The PDK used here is IHP SG13G2 with a modified .lib file: the timing, capacitance and power values were changed, while the .lef, .gds and wire RC files are unchanged. All results below are for the modified .lib, and differ from what the original PDK gives.

<file path="config.mk">
export PLATFORM = ihp-sg13g2
export DESIGN_NAME = coreahblite_mstage_dphase_flat
export DESIGN_NICKNAME = d
export VERILOG_FILES = /design/src/rtl/coreahblite_pkg.sv /design/src/rtl/coreahblite_mstage_dphase_if.sv /design/src/rtl/coreahblite_dflt_slave.sv /design/src/rtl/coreahblite_mstage_dphase.sv /design/src/flat_wrapper.sv
export SDC_FILE = /design/constraint.sdc
export NUM_CORES = 1
export LEC_CHECK = 0
export BUFFER_PORTS_ARGS = -buffer_cell sg13g2_buf_2
export CELL_PAD_IN_SITES_DETAIL_PLACEMENT = 2
export CELL_PAD_IN_SITES_GLOBAL_PLACEMENT = 2
export CORE_ASPECT_RATIO = 1.1
export CORE_UTILIZATION = 13
export CTS_BUF_LIST = sg13g2_buf_8
export DETAILED_ROUTE_END_ITERATION = 8
export GPL_TIMING_DRIVEN = 0
export LIB_FILES = /design/modified/sg13g2_stdcell_typ_1p20V_25C.lib
export PLACE_DENSITY = 0.86
export SLEW_MARGIN = 10
export SYNTH_ARGS = -nofsm -noshare
export SYNTH_HDL_FRONTEND = slang
export SYNTH_SLANG_ARGS = --single-unit
export TNS_END_PERCENT = 5
</file>
<file path="constraint.sdc">
create_clock -name HCLK -period 0.8 [get_ports HCLK]
set_input_delay 0.12 -clock HCLK [delete_from_list [all_inputs] [get_ports HCLK]]
set_output_delay 0.12 -clock HCLK [all_outputs]
set_load 0.01 [all_outputs]
</file>
<file path="src/rtl/coreahblite_pkg.sv">
// Shared types and constants for the AHB-Lite matrix master-side stages.
//   NUM_SLOTS    : slots per master (16 regular + 1 huge/combined slot)
//   DATA_W       : read-data width
//   HTRANS_*     : AHB transfer-type encodings
//   dflt_state_t : default-slave response states
package coreahblite_pkg;

    localparam int unsigned NUM_SLOTS = 17;
    localparam int unsigned DATA_W    = 32;
    localparam int unsigned HTRANS_W  = 2;

    localparam logic [HTRANS_W-1:0] HTRANS_IDLE   = 2'b00;
    localparam logic [HTRANS_W-1:0] HTRANS_BUSY   = 2'b01;
    localparam logic [HTRANS_W-1:0] HTRANS_NONSEQ = 2'b10;
    localparam logic [HTRANS_W-1:0] HTRANS_SEQ    = 2'b11;

    typedef enum logic [1:0] {
        IDLE = 2'd0,
        ERR1 = 2'd1,
        ERR2 = 2'd2
    } dflt_state_t;

endpackage

</file>
<file path="src/rtl/coreahblite_mstage_dphase_if.sv">
// Bus bundle between one AHB-Lite master, its address decoder and the slots.
//   master modport : view of the upstream master/decoder and slot models
//   slave modport  : view of the data-phase stage itself
interface coreahblite_mstage_dphase_if;
    import coreahblite_pkg::*;

    logic [HTRANS_W-1:0]         HTRANS;
    logic [NUM_SLOTS-1:0]        ADDRDEC;
    logic                        RESERVEDDEC;
    logic [NUM_SLOTS-1:0]        HSEL_S;
    logic                        HREADY_S;
    logic [NUM_SLOTS-1:0]        HREADYOUT_S;
    logic [NUM_SLOTS-1:0]        HRESP_S;
    logic [NUM_SLOTS*DATA_W-1:0] HRDATA_S;
    logic                        HREADY_M;
    logic                        HRESP_M;
    logic [DATA_W-1:0]           HRDATA_M;

    modport master (
        output HTRANS, ADDRDEC, RESERVEDDEC, HREADYOUT_S, HRESP_S, HRDATA_S,
        input  HSEL_S, HREADY_S, HREADY_M, HRESP_M, HRDATA_M
    );

    modport slave (
        input  HTRANS, ADDRDEC, RESERVEDDEC, HREADYOUT_S, HRESP_S, HRDATA_S,
        output HSEL_S, HREADY_S, HREADY_M, HRESP_M, HRDATA_M
    );

endinterface

</file>
<file path="src/rtl/coreahblite_dflt_slave.sv">
// Default slave: two-cycle ERROR response for illegal accesses, OKAY otherwise.
//   HCLK, HRESET : clock, synchronous active-high reset
//   HREADY_M     : master-side HREADY (transfer accepted when high)
//   bad          : illegal access presented in a valid address phase
//   dflt_hready  : default-slave HREADY (registered)
//   dflt_hresp   : default-slave HRESP, 1 = ERROR (registered)
module coreahblite_dflt_slave
    import coreahblite_pkg::*;
(
    input  logic HCLK,
    input  logic HRESET,
    input  logic HREADY_M,
    input  logic bad,
    output logic dflt_hready,
    output logic dflt_hresp
);

    dflt_state_t state, state_nxt;
    logic        hready_nxt, hresp_nxt;
    logic        take_err;

    assign take_err = bad & HREADY_M;

    // Next state and the response that state will present.
    always_comb begin
        state_nxt  = state;
        hready_nxt = 1'b1;
        hresp_nxt  = 1'b0;
        case (state)
            IDLE:    state_nxt = take_err ? ERR1 : IDLE;
            ERR1:    state_nxt = ERR2;
            ERR2:    state_nxt = take_err ? ERR1 : IDLE;
            default: state_nxt = IDLE;
        endcase
        case (state_nxt)
            ERR1: begin
                hready_nxt = 1'b0;
                hresp_nxt  = 1'b1;
            end
            ERR2: begin
                hready_nxt = 1'b1;
                hresp_nxt  = 1'b1;
            end
            default: begin
                hready_nxt = 1'b1;
                hresp_nxt  = 1'b0;
            end
        endcase
    end

    // State and response registers.
    always_ff @(posedge HCLK) begin
        if (HRESET) begin
            state       <= IDLE;
            dflt_hready <= 1'b1;
            dflt_hresp  <= 1'b0;
        end else begin
            state       <= state_nxt;
            dflt_hready <= hready_nxt;
            dflt_hresp  <= hresp_nxt;
        end
    end

endmodule

</file>
<file path="src/rtl/coreahblite_mstage_dphase.sv">
// Master-side data-phase stage: qualifies the slot decode into per-slot HSEL,
// tracks the selected slot for the data phase and returns its response.
//   HCLK, HRESET : clock, synchronous active-high reset
//   bus          : slave modport of coreahblite_mstage_dphase_if
//                  (HTRANS/ADDRDEC/RESERVEDDEC/slot responses in,
//                   HSEL_S/HREADY_S/HREADY_M/HRESP_M/HRDATA_M out)
module coreahblite_mstage_dphase
    import coreahblite_pkg::*;
#(
    parameter logic [NUM_SLOTS-1:0] M_AHBSLOTENABLE = 17'h1FFFF,
    parameter bit                   ERR_ON_DISABLED = 1'b1
)(
    input  logic                           HCLK,
    input  logic                           HRESET,
    coreahblite_mstage_dphase_if.slave     bus
);

    logic [NUM_SLOTS-1:0] hit;
    logic [NUM_SLOTS-1:0] dsel;
    logic                 addr_ok;
    logic                 bad;
    logic                 hready_m;
    logic                 dflt_hready, dflt_hresp;
    logic                 sel_hready, sel_hresp;
    logic [DATA_W-1:0]    sel_rdata;

    assign addr_ok = bus.HTRANS[1] & hready_m & ~HRESET;
    assign hit     = bus.ADDRDEC & M_AHBSLOTENABLE;

    // A zero hit covers both "no decode" and "decode on a disabled slot".
    assign bad = addr_ok & (bus.RESERVEDDEC | (ERR_ON_DISABLED & (hit == '0)));

    assign bus.HSEL_S = addr_ok ? hit : '0;

    // Data-phase selection, frozen while the current transfer is stalled.
    always_ff @(posedge HCLK) begin
        if (HRESET) begin
            dsel <= '0;
        end else if (hready_m) begin
            dsel <= addr_ok ? hit : '0;
        end
    end

    // One-hot AND-OR return mux; yields zeros when no slot is selected.
    always_comb begin
        sel_rdata = '0;
        for (int n = 0; n < int'(NUM_SLOTS); n++) begin
            sel_rdata = sel_rdata | (bus.HRDATA_S[n*DATA_W +: DATA_W] & {DATA_W{dsel[n]}});
        end
        sel_hready = |(dsel & bus.HREADYOUT_S);
        sel_hresp  = |(dsel & bus.HRESP_S);
    end

    assign hready_m     = (dsel != '0) ? sel_hready : dflt_hready;
    assign bus.HREADY_M = hready_m;
    assign bus.HREADY_S = hready_m;
    assign bus.HRESP_M  = (dsel != '0) ? sel_hresp : dflt_hresp;
    assign bus.HRDATA_M = sel_rdata;

    coreahblite_dflt_slave u_dflt (
        .HCLK        (HCLK),
        .HRESET      (HRESET),
        .HREADY_M    (hready_m),
        .bad         (bad),
        .dflt_hready (dflt_hready),
        .dflt_hresp  (dflt_hresp)
    );

    // The decoder must never flag more than one slot for a real transfer.
    always_ff @(posedge HCLK) begin
        if (!HRESET && bus.HTRANS[1]) begin
            assert ($onehot0(bus.ADDRDEC));
        end
    end

endmodule

</file>
<file path="src/flat_wrapper.sv">
// flat-port wrapper written by rule: the top's interface ports become plain ports
module coreahblite_mstage_dphase_flat import coreahblite_pkg::*;
#(
    parameter logic [NUM_SLOTS-1:0] M_AHBSLOTENABLE = 17'h1FFFF,
    parameter bit                   ERR_ON_DISABLED = 1'b1
)
  (HCLK, HRESET, bus_HTRANS, bus_ADDRDEC, bus_RESERVEDDEC, bus_HREADYOUT_S, bus_HRESP_S, bus_HRDATA_S, bus_HSEL_S, bus_HREADY_S, bus_HREADY_M, bus_HRESP_M, bus_HRDATA_M);
  coreahblite_mstage_dphase_if bus_i ();
  input  logic HCLK;
  input  logic HRESET;
  input wire logic [$bits(bus_i.HTRANS)-1:0] bus_HTRANS;
  input wire logic [$bits(bus_i.ADDRDEC)-1:0] bus_ADDRDEC;
  input wire logic [$bits(bus_i.RESERVEDDEC)-1:0] bus_RESERVEDDEC;
  input wire logic [$bits(bus_i.HREADYOUT_S)-1:0] bus_HREADYOUT_S;
  input wire logic [$bits(bus_i.HRESP_S)-1:0] bus_HRESP_S;
  input wire logic [$bits(bus_i.HRDATA_S)-1:0] bus_HRDATA_S;
  output wire logic [$bits(bus_i.HSEL_S)-1:0] bus_HSEL_S;
  output wire logic [$bits(bus_i.HREADY_S)-1:0] bus_HREADY_S;
  output wire logic [$bits(bus_i.HREADY_M)-1:0] bus_HREADY_M;
  output wire logic [$bits(bus_i.HRESP_M)-1:0] bus_HRESP_M;
  output wire logic [$bits(bus_i.HRDATA_M)-1:0] bus_HRDATA_M;
  assign bus_i.HTRANS = bus_HTRANS;
  assign bus_i.ADDRDEC = bus_ADDRDEC;
  assign bus_i.RESERVEDDEC = bus_RESERVEDDEC;
  assign bus_i.HREADYOUT_S = bus_HREADYOUT_S;
  assign bus_i.HRESP_S = bus_HRESP_S;
  assign bus_i.HRDATA_S = bus_HRDATA_S;
  assign bus_HSEL_S = bus_i.HSEL_S;
  assign bus_HREADY_S = bus_i.HREADY_S;
  assign bus_HREADY_M = bus_i.HREADY_M;
  assign bus_HRESP_M = bus_i.HRESP_M;
  assign bus_HRDATA_M = bus_i.HRDATA_M;
  coreahblite_mstage_dphase #(.M_AHBSLOTENABLE(M_AHBSLOTENABLE), .ERR_ON_DISABLED(ERR_ON_DISABLED)) u_core (.HCLK(HCLK), .HRESET(HRESET), .bus(bus_i));
endmodule
</file>
<file path="ihp-sg13g2_excerpts/config.mk">
# Excerpt of ihp-sg13g2/config.mk
# A value set with ?= is a default, which the design's own settings replace.
export DONT_USE_CELLS += \
sg13g2_lgcp_1 \
sg13g2_sighold \
sg13g2_slgcp_1 \
sg13g2_dfrbp_2
export CORE_MARGIN ?= 17.5
export PLACE_DENSITY ?= 0.65
export MIN_ROUTING_LAYER    ?= Metal2
export MAX_ROUTING_LAYER    ?= Metal5
</file>
<file path="ihp-sg13g2_excerpts/tech.lef">
# Excerpt of ihp-sg13g2/lef/sg13g2_tech.lef
LAYER Metal1
  TYPE ROUTING ;
  DIRECTION HORIZONTAL ;
  PITCH 0.42 ;
  WIDTH 0.16 ;
END Metal1
LAYER Metal2
  TYPE ROUTING ;
  DIRECTION VERTICAL ;
  PITCH 0.48 ;
  WIDTH 0.20 ;
END Metal2
LAYER Metal3
  TYPE ROUTING ;
  DIRECTION HORIZONTAL ;
  PITCH 0.42 ;
  WIDTH 0.20 ;
END Metal3
LAYER Metal4
  TYPE ROUTING ;
  DIRECTION VERTICAL ;
  PITCH 0.48 ;
  WIDTH 0.20 ;
END Metal4
LAYER Metal5
  TYPE ROUTING ;
  DIRECTION HORIZONTAL ;
  PITCH 0.42 ;
  WIDTH 0.20 ;
END Metal5
# Excerpt of ihp-sg13g2/lef/sg13g2_stdcell.lef
SITE CoreSite
  CLASS CORE ;
  SIZE 0.48 BY 3.78 ;
END CoreSite
</file>
<file path="ihp-sg13g2_excerpts/setRC.tcl">
# Excerpt of ihp-sg13g2/setRC.tcl
# kohm/um and pF/um, for estimates until the routed wires are extracted.
set_layer_rc -layer Metal2 -resistance 2.53519E-03 -capacitance 1.69121E-04
set_layer_rc -layer Metal3 -resistance 1.54329E-03 -capacitance 1.82832E-04
set_layer_rc -layer Metal4 -resistance 6.31424E-04 -capacitance 1.66454E-04
set_layer_rc -layer Metal5 -resistance 6.84051E-04 -capacitance 8.57431E-05
set_wire_rc -signal -resistance 2.07259E-03 -capacitance 1.73072E-04
set_wire_rc -clock -resistance 2.48603E-03 -capacitance 1.44812E-04
</file>
<file path="ihp-sg13g2_excerpts/modified/cells.lib">
/* modified .lib (not the original values) */
/* An excerpt, not the whole library; the values are the modified ones that the flow read. Cells:
   for some kinds of gate, the type with the most total area after synthesis (run 1). It also covers
   part of the worst setup path after layout (run 1). Delay tables are given for some arcs of that
   path, cut to the rows and columns near its slews and loads. Of an arc's conditions, only those
   that set its delay on the path are kept. Further tables are examples, with their first few index
   points only. Everything else is left out. */
/* /design/modified/sg13g2_stdcell_typ_1p20V_25C.lib (modified) */
library (sg13g2_stdcell_typ_1p20V_25C) {
  delay_model : table_lookup;
  capacitive_load_unit (1,pf);
  leakage_power_unit : "1pW";
  time_unit : "1ns";
  voltage_unit : "1V";
  nom_voltage : 1.2;
  power_lut_template (POWER_7x7ds1) {
    variable_1 : input_transition_time;
    variable_2 : total_output_net_capacitance;
  }
  lu_table_template (TIMING_DELAY_7x7ds1) {
    variable_1 : input_net_transition;
    variable_2 : total_output_net_capacitance;
  }
  power_lut_template (passive_POWER_7x1ds1) {
    variable_1 : input_transition_time;
  }
  cell (sg13g2_a21o_1) {
    area : 12.7008;
    pin (X) {
      direction : "output";
      function : "((A1*A2)+B1)";
      timing () {
        related_pin : "A2";
        timing_sense : positive_unate;
        timing_type : combinational;
        when : "!B1";
        cell_rise (TIMING_DELAY_7x7ds1) {
          index_1 ("0.0186, 0.0966");
          index_2 ("0.001, 0.0234");
          values ( \
            "0.0491207, 0.0900612", \
            "0.0683884, 0.109575" \
          );
        }
      }
    }
    pin (A1) {
      direction : "input";
      capacitance : 0.00220124;
    }
    pin (A2) {
      direction : "input";
      capacitance : 0.00227395;
    }
    pin (B1) {
      direction : "input";
      capacitance : 0.00213162;
    }
  }
  cell (sg13g2_a22oi_1) {
    area : 10.8486;
    cell_leakage_power : 72.2098;
    pin (Y) {
      direction : "output";
      function : "!((A1*A2)+(B1*B2))";
      internal_power () {
        related_pin : "B2";
        rise_power (POWER_7x7ds1) {
          index_1 ("0.0186, 0.0966, 0.174");
          index_2 ("0.001, 0.0234, 0.039");
          values ( \
            "0.00309867, 0.00339127, 0.00337714", \
            "0.00278157, 0.0031205, 0.00319285", \
            "0.00284432, 0.00309726, 0.00308704" \
          );
        }
      }
    }
    pin (A1) {
      direction : "input";
      capacitance : 0.00251392;
    }
    pin (A2) {
      direction : "input";
      capacitance : 0.00250751;
    }
    pin (B1) {
      direction : "input";
      capacitance : 0.00246067;
    }
    pin (B2) {
      direction : "input";
      capacitance : 0.00244247;
    }
  }
  cell (sg13g2_and3_1) {
    area : 12.7008;
    cell_leakage_power : 82.1307;
    pin (X) {
      direction : "output";
      function : "(A*B*C)";
    }
    pin (A) {
      direction : "input";
      capacitance : 0.00210465;
    }
    pin (B) {
      direction : "input";
      capacitance : 0.00208696;
    }
    pin (C) {
      direction : "input";
      capacitance : 0.00209366;
    }
  }
  cell (sg13g2_and3_2) {
    area : 12.7008;
    pin (X) {
      direction : "output";
      function : "(A*B*C)";
      timing () {
        related_pin : "B";
        timing_sense : positive_unate;
        timing_type : combinational;
        cell_rise (TIMING_DELAY_7x7ds1) {
          index_1 ("0.0186, 0.0966");
          index_2 ("0.001, 0.0468, 0.078");
          values ( \
            "0.0653908, 0.113424, 0.137848", \
            "0.0829354, 0.131183, 0.155732" \
          );
        }
      }
    }
    pin (A) {
      direction : "input";
      capacitance : 0.0021202;
    }
    pin (B) {
      direction : "input";
      capacitance : 0.00209489;
    }
    pin (C) {
      direction : "input";
      capacitance : 0.00209811;
    }
  }
  cell (sg13g2_buf_1) {
    area : 7.2576;
    cell_leakage_power : 88.2536;
    pin (X) {
      direction : "output";
      function : "A";
    }
    pin (A) {
      direction : "input";
      capacitance : 0.00183335;
    }
  }
  cell (sg13g2_buf_16) {
    area : 45.36;
    pin (X) {
      direction : "output";
      function : "A";
      timing () {
        related_pin : "A";
        timing_sense : positive_unate;
        timing_type : combinational;
        cell_fall (TIMING_DELAY_7x7ds1) {
          index_1 ("0.0186, 0.0966, 0.174");
          index_2 ("0.001, 0.3744");
          values ( \
            "0.0593355, 0.121786", \
            "0.0941476, 0.157815", \
            "0.117261, 0.182848" \
          );
        }
      }
    }
    pin (A) {
      direction : "input";
      capacitance : 0.0138104;
    }
  }
  cell (sg13g2_buf_8) {
    area : 23.5872;
    pin (X) {
      direction : "output";
      function : "A";
      timing () {
        related_pin : "A";
        timing_sense : positive_unate;
        timing_type : combinational;
        cell_rise (TIMING_DELAY_7x7ds1) {
          index_1 ("0.0186, 0.0966");
          index_2 ("0.001, 0.1872");
          values ( \
            "0.0525182, 0.120988", \
            "0.0880578, 0.157633" \
          );
        }
      }
    }
    pin (A) {
      direction : "input";
      capacitance : 0.00693828;
    }
  }
  cell (sg13g2_dfrbpq_1) {
    area : 48.9888;
    cell_leakage_power : 393.097;
    pin (Q) {
      direction : "output";
      function : "IQ";
    }
    pin (CLK) {
      direction : "input";
      capacitance : 0.00229883;
      internal_power () {
        rise_power (passive_POWER_7x1ds1) {
          index_1 ("0.0186, 0.0966, 0.174");
          values ( \
            "0.0143608, 0.0138587, 0.013893" \
          );
        }
      }
    }
    pin (D) {
      direction : "input";
      capacitance : 0.00117828;
    }
    pin (RESET_B) {
      direction : "input";
      capacitance : 0.00422193;
    }
    ff (IQ,IQN) {
      clear : "RESET_B'";
      clocked_on : "CLK";
      next_state : "D";
    }
  }
  cell (sg13g2_dfrbpq_2) {
    area : 50.8032;
    pin (Q) {
      direction : "output";
      function : "IQ";
      timing () {
        related_pin : "CLK";
        timing_sense : non_unate;
        timing_type : rising_edge;
        cell_fall (TIMING_DELAY_7x7ds1) {
          index_1 ("0.0186, 0.0966, 0.174");
          index_2 ("0.001, 0.0468");
          values ( \
            "0.118425, 0.16271", \
            "0.145105, 0.189339", \
            "0.163078, 0.207309" \
          );
        }
      }
    }
    pin (CLK) {
      direction : "input";
      capacitance : 0.00230662;
    }
    pin (D) {
      direction : "input";
      capacitance : 0.00118132;
    }
    pin (RESET_B) {
      direction : "input";
      capacitance : 0.0042585;
    }
    ff (IQ,IQN) {
      clear : "RESET_B'";
      clocked_on : "CLK";
      next_state : "D";
    }
  }
  cell (sg13g2_inv_1) {
    area : 5.4432;
    cell_leakage_power : 23.3112;
    pin (Y) {
      direction : "output";
      function : "!(A)";
      timing () {
        related_pin : "A";
        timing_sense : negative_unate;
        timing_type : combinational;
        cell_rise (TIMING_DELAY_7x7ds1) {
          index_1 ("0.0186, 0.0966, 0.174");
          index_2 ("0.001, 0.0234");
          values ( \
            "0.0172743, 0.0713134", \
            "0.0334601, 0.106998", \
            "0.0415458, 0.135265" \
          );
        }
      }
    }
    pin (A) {
      direction : "input";
      capacitance : 0.00237998;
    }
  }
  cell (sg13g2_nand3_1) {
    area : 9.072;
    cell_leakage_power : 55.7983;
    pin (Y) {
      direction : "output";
      function : "!(A*B*C)";
      internal_power () {
        related_pin : "C";
        rise_power (POWER_7x7ds1) {
          index_1 ("0.0186, 0.0966, 0.174");
          index_2 ("0.001, 0.0234");
          values ( \
            "0.00298031, 0.00299542", \
            "0.00271127, 0.00286021", \
            "0.00278716, 0.00278874" \
          );
        }
      }
    }
    pin (A) {
      direction : "input";
      capacitance : 0.002563;
    }
    pin (B) {
      direction : "input";
      capacitance : 0.00267845;
    }
    pin (C) {
      direction : "input";
      capacitance : 0.00265146;
    }
  }
  cell (sg13g2_nand4_1) {
    area : 10.8864;
    pin (Y) {
      direction : "output";
      function : "!(A*B*C*D)";
      timing () {
        related_pin : "D";
        timing_sense : negative_unate;
        timing_type : combinational;
        cell_fall (TIMING_DELAY_7x7ds1) {
          index_1 ("0.0186, 0.0966, 0.174");
          index_2 ("0.001, 0.0234");
          values ( \
            "0.0539216, 0.169579", \
            "0.0707161, 0.18849", \
            "0.082225, 0.203733" \
          );
        }
      }
    }
    pin (A) {
      direction : "input";
      capacitance : 0.00255522;
    }
    pin (B) {
      direction : "input";
      capacitance : 0.0026792;
    }
    pin (C) {
      direction : "input";
      capacitance : 0.00269587;
    }
    pin (D) {
      direction : "input";
      capacitance : 0.00266941;
    }
  }
  cell (sg13g2_nor2_1) {
    area : 7.2576;
    cell_leakage_power : 48.9249;
    pin (Y) {
      direction : "output";
      function : "!(A+B)";
    }
    pin (A) {
      direction : "input";
      capacitance : 0.00301027;
    }
    pin (B) {
      direction : "input";
      capacitance : 0.00288987;
    }
  }
  cell (sg13g2_nor3_2) {
    area : 16.3296;
    pin (Y) {
      direction : "output";
      function : "!(A+B+C)";
      timing () {
        related_pin : "A";
        timing_sense : negative_unate;
        timing_type : combinational;
        cell_rise (TIMING_DELAY_7x7ds1) {
          index_1 ("0.0966, 0.174");
          index_2 ("0.001, 0.0468");
          values ( \
            "0.0654744, 0.208291", \
            "0.0757447, 0.22329" \
          );
        }
      }
    }
    pin (A) {
      direction : "input";
      capacitance : 0.00570209;
    }
    pin (B) {
      direction : "input";
      capacitance : 0.00569428;
    }
    pin (C) {
      direction : "input";
      capacitance : 0.00551613;
    }
  }
  cell (sg13g2_or4_1) {
    area : 14.5152;
    cell_leakage_power : 74.4654;
    pin (X) {
      direction : "output";
      function : "(A+B+C+D)";
      timing () {
        related_pin : "A";
        timing_sense : positive_unate;
        timing_type : combinational;
        cell_rise (TIMING_DELAY_7x7ds1) {
          index_1 ("0.0186, 0.0966, 0.174");
          index_2 ("0.001, 0.0234");
          values ( \
            "0.0358015, 0.0727112", \
            "0.0586339, 0.0954625", \
            "0.0744115, 0.111895" \
          );
        }
      }
    }
    pin (A) {
      direction : "input";
      capacitance : 0.00287251;
    }
    pin (B) {
      direction : "input";
      capacitance : 0.00277184;
    }
    pin (C) {
      direction : "input";
      capacitance : 0.00273547;
    }
    pin (D) {
      direction : "input";
      capacitance : 0.00264434;
    }
  }
  cell (sg13g2_tiehi) {
    area : 7.2576;
    cell_leakage_power : 22.0651;
    pin (L_HI) {
      direction : "output";
      function : "1";
    }
  }
}
</file>
The following results are with the modified .lib, not the original.
# Cells and area after synthesis (run 1), for the excerpt's cell types
[synth_cells_by_type] lib_cell="a22oi_1" count=272 area_um2=2950.8
[synth_cells_by_type] lib_cell="dfrbpq_1" count=21 area_um2=1028.8
[synth_cells_by_type] lib_cell="nand3_1" count=85 area_um2=771.1
[synth_cells_by_type] lib_cell="buf_1" count=55 area_um2=399.2
[synth_cells_by_type] lib_cell="nand4_1" count=36 area_um2=391.9
[synth_cells_by_type] lib_cell="nor2_1" count=35 area_um2=254.0
[synth_cells_by_type] lib_cell="a21o_1" count=18 area_um2=228.6
[synth_cells_by_type] lib_cell="buf_8" count=6 area_um2=141.5
[synth_cells_by_type] lib_cell="buf_16" count=1 area_um2=45.4
[synth_cells_by_type] lib_cell="and3_1" count=3 area_um2=38.1
[synth_cells_by_type] lib_cell="inv_1" count=4 area_um2=21.8
[synth_cells_by_type] lib_cell="or4_1" count=1 area_um2=14.5
[synth_cells_by_type] lib_cell="tiehi" count=1 area_um2=7.3
[synth_cells_by_type] lib_cell="types not in the excerpt (10)" count=80 area_um2=829.2
[synth_cells_by_type] lib_cell="all cells" count=618 area_um2=7122.1

# Cell delays on the worst setup path of the routed design (run 1)
# With extracted wires. A load is pins plus wire; the timer also models wire resistance, so a delay can differ from the table's value at that load.
[layout_launch] path_kind="register to register" launch_clk_at_ns=0.1276
[layout_arcs] lib_cell="dfrbpq_2" pins="CLK to Q" edges="rise to fall" wire_delay_in_ns=0.0000 in_slew_ns=0.0243 load_pF=0.0449 arc_delay_ns=0.1623 out_arrival_ns=0.2899
[layout_arcs] lib_cell="buf_16" pins="A to X" edges="fall to fall" wire_delay_in_ns=0.0008 in_slew_ns=0.0580 load_pF=0.0766 arc_delay_ns=0.0892 out_arrival_ns=0.3798
[layout_arcs] lib_cell="a22oi_1" pins="A1 to Y" edges="fall to rise" wire_delay_in_ns=0.0004 in_slew_ns=0.0286 load_pF=0.0054 arc_delay_ns=0.0483 out_arrival_ns=0.4286
[layout_arcs] lib_cell="nand4_1" pins="D to Y" edges="rise to fall" wire_delay_in_ns=0.0000 in_slew_ns=0.0481 load_pF=0.0125 arc_delay_ns=0.1200 out_arrival_ns=0.5486
[layout_arcs] lib_cell="nor3_2" pins="A to Y" edges="fall to rise" wire_delay_in_ns=0.0002 in_slew_ns=0.1093 load_pF=0.0175 arc_delay_ns=0.1188 out_arrival_ns=0.6677
[layout_arcs] lib_cell="buf_1" pins="A to X" edges="rise to rise" wire_delay_in_ns=0.0003 in_slew_ns=0.0990 load_pF=0.0044 arc_delay_ns=0.0881 out_arrival_ns=0.7560
[layout_arcs] lib_cell="buf_1" pins="A to X" edges="rise to rise" wire_delay_in_ns=0.0000 in_slew_ns=0.0286 load_pF=0.0048 arc_delay_ns=0.0612 out_arrival_ns=0.8173
[layout_arcs] lib_cell="buf_1" pins="A to X" edges="rise to rise" wire_delay_in_ns=0.0000 in_slew_ns=0.0275 load_pF=0.0064 arc_delay_ns=0.0652 out_arrival_ns=0.8825
[layout_arcs] lib_cell="buf_1" pins="A to X" edges="rise to rise" wire_delay_in_ns=0.0001 in_slew_ns=0.0332 load_pF=0.0043 arc_delay_ns=0.0615 out_arrival_ns=0.9441
[layout_arcs] lib_cell="buf_2" pins="A to X" edges="rise to rise" wire_delay_in_ns=0.0000 in_slew_ns=0.0258 load_pF=0.0082 arc_delay_ns=0.0664 out_arrival_ns=1.0105
[layout_arcs] lib_cell="and3_2" pins="B to X" edges="rise to rise" wire_delay_in_ns=0.0001 in_slew_ns=0.0267 load_pF=0.0405 arc_delay_ns=0.1082 out_arrival_ns=1.1188
[layout_arcs] lib_cell="buf_8" pins="A to X" edges="rise to rise" wire_delay_in_ns=0.0002 in_slew_ns=0.0581 load_pF=0.0269 arc_delay_ns=0.0799 out_arrival_ns=1.1989
[layout_arcs] lib_cell="buf_16" pins="A to X" edges="rise to rise" wire_delay_in_ns=0.0007 in_slew_ns=0.0262 load_pF=0.0359 arc_delay_ns=0.0625 out_arrival_ns=1.2620
[layout_arcs] lib_cell="a21o_1" pins="A2 to X" edges="rise to rise" wire_delay_in_ns=0.0006 in_slew_ns=0.0215 load_pF=0.0060 arc_delay_ns=0.0590 out_arrival_ns=1.3217
[layout_path_end] t_arrival_ns=1.3217 required_time_ns=0.8476 path_slack_ns=-0.4742

The following results are with the modified .lib, not the original.
==> impl_metrics.json, run 1 <==
{
  "cap_violations": 0,
  "syn_inst": 618,
  "cpLargestDelayFamily": "buffers and inverters",
  "grt_max_degree": 9,
  "die_x_um": 258,
  "yosys-top-cells-area": "a22oi_1 41%, dfrbpq_1 14%, nand3_1 11%, buf_1 5.6%, nand4_1 5.5%",
  "drc_errors": 0,
  "synth_top_area_cell": "a22oi_1",
  "r2r_slack_ns": -0.47,
  "dpl_cell_area_mm2": 0.0138,
  "dr_wl_metal4_um": 8500,
  "cts_tree": "done",
  "clockRootBuffer": "buf_8",
  "yosysTopAreaCellShare_pct": 41.4,
  "drive_gt1_share_pct": 60.3,
  "cp_num_buf_inv": 8,
  "clkTransAtPathRegs_ns": 0.03,
  "gp_congestion": 0.619,
  "ant_nets": 0,
  "cpMostUsedCell": "buf_1",
  "setup_tns_ns": -25.10,
  "ir_worst_vdd_mv": 59.8,
  "yosys.area_share.simple_pct": 26.2,
  "final_cell_mix": "647 x buf_2, 272 x a22oi_1, 85 x nand3_1",
  "status": "finished with violations",
  "netlist_area_mm2": 0.00713,
  "skew_ns": 0.00247,
  "hold_class": "input port to flip-flop",
  "critPathRequiredTime_ns": 0.85,
  "cts-htree-levels": 2,
  "grt_pass1_vias": 9479,
  "fill_cells": 3982,
  "max_freq_mhz": 785,
  "antenna_cells": 0,
  "drt_iter0_drc": 1065,
  "cp.arrival_ns": 1.32,
  "violations": "negative setup slack",
  "max_slew.worst_pin.slew_ns": 0.177,
  "hpwl_um": 81200,
  "yosysSeqAreaShare_pct": 14.4,
  "routed_wl_um": 96500,
  "ios": 652,
  "post-route-period-util_pct": 159,
  "core_area_mm2": 0.0539,
  "overflow": 0,
  "critical_path.max_fanout": 8,
  "fin_area_mm2": 0.0169,
  "grt_pass1_wl_um": 117000,
  "via_per_inst": 7.03,
  "final_nets": 1998,
  "crit_slowest_cell": "dfrbpq_2",
  "io_buffers": 649,
  "p_leak_nw": 1050,
  "worstSetupStartpointType": "flip-flop",
  "ys_types": 23,
  "setup_violations": 72,
  "criticalPathCategory": "flip-flop to flip-flop",
  "die_h_um": 281,
  "syn_area_per_cell_um2": 11.5,
  "ys_ff_latch": 21,
  "n_tap_cell": 0,
  "power.density_mw_per_mm2": 2660,
  "synth-compound-area-share_pct": 47.7,
  "die_area_mm2": 0.0725,
  "cts_buffer_depth": 2,
  "end_kind": "flip-flop",
  "routed-via-count": 9838,
  "wl_metal2_um": 44200,
  "first_pass_iters": 4,
  "slew_headroom_pct": 92.9,
  "wire_per_inst_um": 69.0,
  "synthMuxAreaShare_pct": 0,
  "rsz0062_at_grt": "true",
  "clock_latency_ns": 0.13,
  "holdWs_ns": 0.100,
  "period_needed_ns": 1.27,
  "yosys_area_mm2": 0.00712,
  "hold_violations": 0,
  "grtUsageTotal_pct": 16.4,
  "fp-row-count": 64,
  "fanout_violations": 0,
  "start_util_pct": 13.2,
  "clkSinkCount": 21,
  "cts_buffers": 5,
  "yosysWarnings": 1,
  "drv_slew": 0,
  "wl_metal3_um": 43200,
  "synth_comb_area_leader": "compound AO/OA/AOI/OAI gates",
  "syn_to_final_growth_pct": 137,
  "synth_xor_area_share_pct": 0,
  "finalWorstSetupSlack_ns": -0.474,
  "slowest_delay_ns": 0.16,
  "antenna_found_initial": 0,
  "cp_cell_sequence": "buf_16 -> a22oi_1 -> nand4_1 -> nor3_2 -> buf_1 -> buf_1 -> buf_1 -> buf_1 -> buf_2 -> and3_2 -> buf_8 -> buf_16 -> a21o_1",
  "final_common_cell": "buf_2"
}
==> area by class of cell <==
class                   instances  area (um^2)  area share (%)
plain buffers                  62         1090            6.42
clock buffers                   5          118           0.697
flip-flops and latches         21         1060            6.24
inverters                       4         21.8           0.129
tie cells                      21          152           0.901
repair buffers                769         9100            53.8
multi-input cells             514         5370            31.7
clock inverters                 3         16.3          0.0965
==> flip-flops by register name (all words and copies together) (netlist names) <==
register                   flops
u_core.u_dflt.dflt_hresp       1
u_core.dsel                   17
u_core.u_dflt.dflt_hready      1
u_core.u_dflt.state            2
==> kinds of logic (layout without fill, tap and decap cells) <==
kind of cell    Yosys count  after routing
flops                    21             21
other cells               1             21
compound gates          308            308
simple gates            206            206
buf+inv                  82            843
==> cell usage after synthesis <==
cell type / count
a21o_1: 18
a21oi_1: 8
a21oi_2: 9
a221oi_1: 1
a22oi_1: 272
and3_1: 3
buf_1: 55
buf_16: 1
buf_2: 3
buf_4: 13
buf_8: 6
dfrbpq_1: 21
inv_1: 4
nand2_1: 36
nand3_1: 85
nand4_1: 36
nor2_1: 35
nor3_1: 3
nor4_1: 3
nor4_2: 3
or2_1: 1
or4_1: 1
tiehi: 1
==> metal layers <==
layer	track usage, %	vias up	share of wire, %
Metal1	-	4124	-
Metal5	0.159	-	0.65
Metal3	26.7	673	45
Metal4	2.42	40	8.8
Metal2	37.8	5001	46
==> power breakdown <==
group          total [mW]  switching [mW]  internal, mW
registers            3.18           0.433          2.74
clock network        1.08           0.263         0.812
logic                40.7            16.3          24.4
==> path summary, 6_finish.rpt <==
check / startpoint / endpoint / cells after the start
worst max-delay path: u_core.dsel[7] / u_core.dsel[12] / 13
worst min-delay path: HRESET / u_core.u_dflt.state[1] / 2
worst max register to register: u_core.dsel[7] / u_core.dsel[12] / 13
worst min register to register: u_core.u_dflt.state[1] / u_core.u_dflt.state[1] / 1
==> metrics by stage <==
stage,std cells,power [mW],util [%],setup slack [ns]
6_report,1399,44.9,31.4,-0.474
5_1_grt,1399,46.6,31.4,-0.543
4_1_cts,1388,42.3,30.5,-0.446
3_5_place_dp,1364,29.4,25.5,-1.19
3_3_place_gp,1287,26.6,24.5,-0.687
2_1_floorplan,638,14.2,-,0.000967
==> what timing repair did <==
action / 4_1_cts / 5_1_grt
gates cloned: 0 / 0
resized for setup: 375 / 55
endpoints found under the setup margin: 72 / 72
setup buffers: 29 / 14
pin swaps: 29 / 38
hold buffers: 0 / 0
No activity file was read; power rests on OpenSTA's default activity.
==> run 2, diff against run 1 <==
--- a/config.mk
+++ b/config.mk
@@ -9,12 +9,12 @@
 export CELL_PAD_IN_SITES_DETAIL_PLACEMENT = 2
 export CELL_PAD_IN_SITES_GLOBAL_PLACEMENT = 2
 export CORE_ASPECT_RATIO = 1.1
-export CORE_UTILIZATION = 13
+export CORE_UTILIZATION = 15
 export CTS_BUF_LIST = sg13g2_buf_8
 export DETAILED_ROUTE_END_ITERATION = 8
 export GPL_TIMING_DRIVEN = 0
 export LIB_FILES = /design/modified/sg13g2_stdcell_typ_1p20V_25C.lib
-export PLACE_DENSITY = 0.86
+export PLACE_DENSITY = 0.93
 export SLEW_MARGIN = 10
 export SYNTH_ARGS = -nofsm -noshare
 export SYNTH_HDL_FRONTEND = slang
==> constraint.sdc (replaced) <==
create_clock -name HCLK -period 1.4 [get_ports HCLK]
set_input_delay 0.21 -clock HCLK [delete_from_list [all_inputs] [get_ports HCLK]]
set_output_delay 0.21 -clock HCLK [all_outputs]
set_load 0.01 [all_outputs]
The following results are with the modified .lib, not the original.
==> impl_metrics.json, run 2 (synthesized netlist as in run 1, its figures left out) <==
{
  "status": "finished with violations",
  "violations": "negative setup slack",
  "grt_pass1_wl_um": 111000,
  "cts_tree": "done",
  "place_inst": 1364,
  "max_slew.worst_pin.slew_ns": 0.233,
  "pre_cts_ws_ns": -0.841,
  "post-route-period-util_pct": 100,
  "hold_violations": 0,
  "ant_nets": 0,
  "routed-via-count": 9745,
  "skew_ns": 0.00274,
  "grt_pass1_vias": 9335,
  "r2r_slack_ns": 0.29,
  "final_common_cell": "buf_2",
  "overflow": 0,
  "die_h_um": 264,
  "reg_top3": "u_core.dsel: 17 flops, u_core.u_dflt.state: 2 flops",
  "grtUsageTotal_pct": 17.7,
  "fp-row-count": 60,
  "antenna_cells": 0,
  "wire_per_inst_um": 65.9,
  "syn_to_final_growth_pct": 106,
  "ir_worst_vdd_mv": 20.8,
  "finalWorstSetupSlack_ns": -0.00433,
  "finalNonFillerCells": 1372,
  "fin_util_pct": 31.3,
  "grt_max_degree": 9,
  "via_per_inst": 7.10,
  "rsz0062_at_grt": "true",
  "holdWs_ns": 0.177,
  "drt_iter0_drc": 1066,
  "ctsHoldBuffers": 0,
  "period_needed_ns": 1.40,
  "largest_register_ffs": 17,
  "drv_slew": 0,
  "drc_errors": 0,
  "cts_buffer_depth": 2,
  "cts_buffers": 5,
  "routed_wl_um": 90500,
  "ios": 652,
  "end_kind": "output port",
  "drive_gt1_share_pct": 58.1,
  "final_cell_mix": "675 x buf_2, 272 x a22oi_1, 85 x nand3_1",
  "setup_violations": 1,
  "antenna_found_initial": 0,
  "cts-htree-levels": 2,
  "n_tap_cell": 0,
  "clock_latency_ns": 0.13,
  "criticalPathCategory": "flip-flop to output port",
  "largest-register": "u_core.dsel",
  "io_buffers": 649,
  "max_freq_mhz": 712,
  "critPathRequiredTime_ns": 1.19,
  "clockRootBuffer": "buf_8",
  "start_util_pct": 15.2,
  "final_nets": 1971,
  "fill_cells": 3552,
  "die_x_um": 243,
  "cap_violations": 0,
  "clkSinkCount": 21,
  "critical_path.max_fanout": 8,
  "power.density_mw_per_mm2": 1290,
  "first_pass_iters": 4,
  "worstSetupStartpointType": "flip-flop",
  "core_area_mm2": 0.0470,
  "hpwl_um": 78100,
  "hold_class": "flip-flop to flip-flop",
  "gp_congestion": 0.636,
  "cp.arrival_ns": 1.19,
  "cts_setup_buffers": 0,
  "p_leak_nw": 887,
  "fanout_violations": 0,
  "slew_headroom_pct": 90.7,
  "die_area_mm2": 0.0641,
  "clkTransAtPathRegs_ns": 0.03
}
[run 2: cell count changes in the layout (fill, tap and decap cells not counted), moves of 7 or more]
| cell | previous run | this run |
|---|---|---|
| buf_2 | 647 | 675 |
| nor2_1 | 24 | 34 |
| nor2_2 | 11 | 1 |
| buf_1 | 42 | 26 |
| a21oi_2 | 16 | 9 |
| a21oi_1 | 1 | 8 |
| buf_4 | 30 | 75 |
| buf_16 | 43 | 1 |
| dfrbpq_2 | 15 | 0 |
| buf_8 | 74 | 32 |
| dfrbpq_1 | 6 | 21 |
[run 2: per-stage QoR]
stage	TNS, ns	power, mW	area, um^2
final	-0.00433	19.0	14700
after global routing	-0.144	19.7	14700
after CTS	-0.0572	18.0	14400
after detailed placement	-12.81	16.1	13700
after global placement	-0.943	14.6	13200
after floorplan	0	7.85	7280
[run 2: final timing paths]
| check | start | end | depth (start not counted) |
|---|---|---|---|
| setup / recovery | u_core.dsel[8] | bus_HRDATA_M[22] | 9 |
| hold / removal | u_core.u_dflt.state[1] | u_core.u_dflt.state[1] | 1 |
| setup reg to reg | u_core.dsel[16] | u_core.dsel[9] | 10 |
| hold reg to reg | u_core.u_dflt.state[1] | u_core.u_dflt.state[1] | 1 |
[run 2: worst max-delay path, stage by stage, from the launching register on]
cell and delay (ns):
dfrbpq_1 0.14, buf_16 0.07, buf_4 0.09, buf_4 0.11
buf_4 0.13, a22oi_1 0.06, nand4_1 0.16, nor2_1 0.08
nand3_1 0.11, buf_2 0.12
[run 2: report_power, final]
part           total [mW]  switching [mW]  internal [mW]
sequential           1.58          0.0589           1.52
combinational        16.8            8.41           8.40
clock               0.620           0.156          0.464
total                19.0            8.63           10.4
[run 2: routing by layer]
metal	vias up	GRT usage, %	part of all wire [%]	wire [um]
Metal5	-	0.416	0.96	871
Metal4	51	2.29	9.2	8350
Metal1	4066	-	-	-
Metal3	721	29.1	46	41500
Metal2	4907	39.9	44	39700
[run 2: timing repair]
item / CTS / global route
setup endpoints to repair: 54 / 43
gates resized for setup: 163 / 49
pin swaps: 2 / 7
[run 2: area by class of cell]
cell class / instances / area, um^2 / share of cell area (%)
Buffer: 78 / 967 / 6.58
Clock buffer: 5 / 118 / 0.802
Clock inverter: 3 / 16.3 / 0.111
Inverter: 4 / 21.8 / 0.148
Multi-Input combinational cell: 514 / 5280 / 35.9
Sequential cell: 21 / 1030 / 7.00
Tie cell: 21 / 152 / 1.04
Timing Repair Buffer: 726 / 7120 / 48.4
==> run 3, diff against run 2 <==
--- a/config.mk
+++ b/config.mk
@@ -14,7 +14,7 @@
 export DETAILED_ROUTE_END_ITERATION = 8
 export GPL_TIMING_DRIVEN = 0
 export LIB_FILES = /design/modified/sg13g2_stdcell_typ_1p20V_25C.lib
-export PLACE_DENSITY = 0.93
+export PLACE_DENSITY = 0.9
 export SLEW_MARGIN = 10
 export SYNTH_ARGS = -nofsm -noshare
 export SYNTH_HDL_FRONTEND = slang
The following results are with the modified .lib, not the original.
==> impl_metrics.json, run 3 (synthesized netlist as in run 1, its figures left out) <==
{
  "cts-htree-levels": 2,
  "grt_pass1_wl_um": 110000,
  "dr_wl_metal4_um": 7620,
  "criticalPathCategory": "flip-flop to output port",
  "grtUsageTotal_pct": 17.3,
  "critical_path.max_fanout": 8,
  "min_from": "u_core.u_dflt.state[1]",
  "antenna_cells": 0,
  "setup_tns_ns": -0.0000208,
  "worstSetupStartpointType": "flip-flop",
  "cp.arrival_ns": 1.19,
  "drt_iter0_drc": 1104,
  "syn_to_final_growth_pct": 107,
  "largest_register_ffs": 17,
  "overflow": 0,
  "clock_latency_ns": 0.13,
  "r2r_slack_ns": 0.07,
  "routed_wl_um": 89400,
  "finalWorstSetupSlack_ns": -0.0000208,
  "total_power_mw": 19.3,
  "clkSinkCount": 21,
  "hold_depth": 1,
  "wl_metal3_um": 40900,
  "routed-via-count": 9651,
  "cts_tree": "done",
  "multiInputGateArea_mm2": 0.00529,
  "hold_violations": 0,
  "reg_top3": "u_core.dsel: 17 flops, u_core.u_dflt.state: 2 flops",
  "fp-row-count": 60,
  "antenna_found_initial": 0,
  "n_tap_cell": 0,
  "max_freq_mhz": 714,
  "critPathRequiredTime_ns": 1.19,
  "skew_ns": 0.00282,
  "ios": 652,
  "clockRootBuffer": "buf_8",
  "grt_max_degree": 9,
  "end_kind": "output port",
  "hpwl_um": 77400,
  "status": "finished with violations",
  "hold_class": "flip-flop to flip-flop",
  "setup_violations": 1,
  "cts_buffer_depth": 2,
  "r2r_end": "u_core.dsel[10]",
  "io_buffers": 649,
  "wl_metal2_um": 40600,
  "p_leak_nw": 885,
  "ir_worst_vdd_mv": 20.8,
  "max_slew.worst_pin.slew_ns": 0.232,
  "drive_gt1_share_pct": 57.9,
  "post-route-period-util_pct": 100,
  "via_per_inst": 7.01,
  "fanout_violations": 0,
  "fill_cells": 3582,
  "period_needed_ns": 1.40,
  "violations": "negative setup slack",
  "slew_headroom_pct": 90.7,
  "finalNonFillerCells": 1377,
  "r2r-start": "u_core.dsel[15]",
  "clkTransAtPathRegs_ns": 0.03,
  "final_nets": 1976,
  "gp_congestion": 0.629,
  "ant_nets": 0,
  "ff2ff_path_depth": 15,
  "holdPathEnd": "u_core.u_dflt.state[1]",
  "power.density_mw_per_mm2": 1310,
  "die_area_mm2": 0.0641,
  "core_area_mm2": 0.0470,
  "drv_slew": 0,
  "rsz0062_at_grt": "true",
  "start_util_pct": 15.2,
  "seqCellArea_mm2": 0.00103,
  "final_common_cell": "buf_2",
  "die_h_um": 264,
  "first_pass_iters": 5,
  "wire_per_inst_um": 64.9,
  "place_inst": 1364,
  "cap_violations": 0,
  "drc_errors": 0,
  "largest-register": "u_core.dsel",
  "cts_buffers": 5,
  "grt_pass1_vias": 9472,
  "die_x_um": 243,
  "final_cell_mix": "680 x buf_2, 272 x a22oi_1, 85 x nand3_1",
  "ctsHoldBuffers": 0
}
==> run 3: changes by cell type in the layout (fill, tap and decap cells not counted), sizes merged <==
| cell | before | now |
|---|---|---|
| buf | 809 | 814 |
==> run 3: where the power goes <==
group / switching, mW / total [mW] / internal (mW)
registers: 0.0567 / 1.57 / 1.52
logic: 8.36 / 17.1 / 8.70
clock network: 0.168 / 0.633 / 0.465
==> run 3: routing by layer <==
layer   global-route usage [%]  vias up  share of wire [%]
Metal4                    2.58       20                8.5
Metal1                       -     4081                  -
Metal3                    28.4      636                 46
Metal5                   0.197        -               0.32
Metal2                    39.2     4914                 45
==> run 3: timing repair <==
item | in CTS | in global routing
pin swaps | 3 | 5
resized for setup | 153 | 55
setup buffers | 6 | 0
setup endpoints to repair | 60 | 53
==> run 3: worst max-delay path by stage <==
stage	startpoint	end	depth (start not counted)
3_5_place_dp	u_core.dsel[14]	bus_HRDATA_M[16]	9
4_1_cts	u_core.dsel[7]	bus_HRDATA_M[18]	9
5_1_grt	u_core.dsel[10]	bus_HREADY_S	12
2_1_floorplan	bus_HREADYOUT_S[5]	bus_HREADY_S	7
3_3_place_gp	u_core.dsel[14]	bus_HRDATA_M[16]	6
6_report	u_core.dsel[15]	bus_HREADY_S	12
==> run 3: area by class of cell <==
type	instances	share of cell area (%)
repair buffers	732	48.9
multi-input cells	514	35.9
flip-flops and latches	21	6.98
plain buffers	77	6.15
tie cells	21	1.03
clock buffers	5	0.800
inverters	4	0.148
clock inverters	3	0.111
==> run 3: critical path: stages (launching register included) <==
cell and delay, ns:
dfrbpq_1 0.12, buf_4 0.07, buf_4 0.11, a22oi_1 0.07, nand3_1 0.09, nor3_2 0.08
buf_4 0.11, buf_8 0.07, buf_8 0.07, buf_8 0.07, nand2_1 0.04, buf_1 0.07
buf_2 0.08
==> run 3: through the flow <==
step           worst slack [ns]  hold WS (ns)  utilization, %  instance area [um^2]
2_1_floorplan             0.466         0.155               -                  7280
3_3_place_gp             -0.103         0.162            28.0                 13200
5_1_grt                 -0.0550         0.182            31.3                 14700
3_5_place_dp             -0.701         0.166            29.2                 13700
6_report             -0.0000208         0.172            31.3                 14700
4_1_cts                 -0.0124         0.171            30.7                 14400
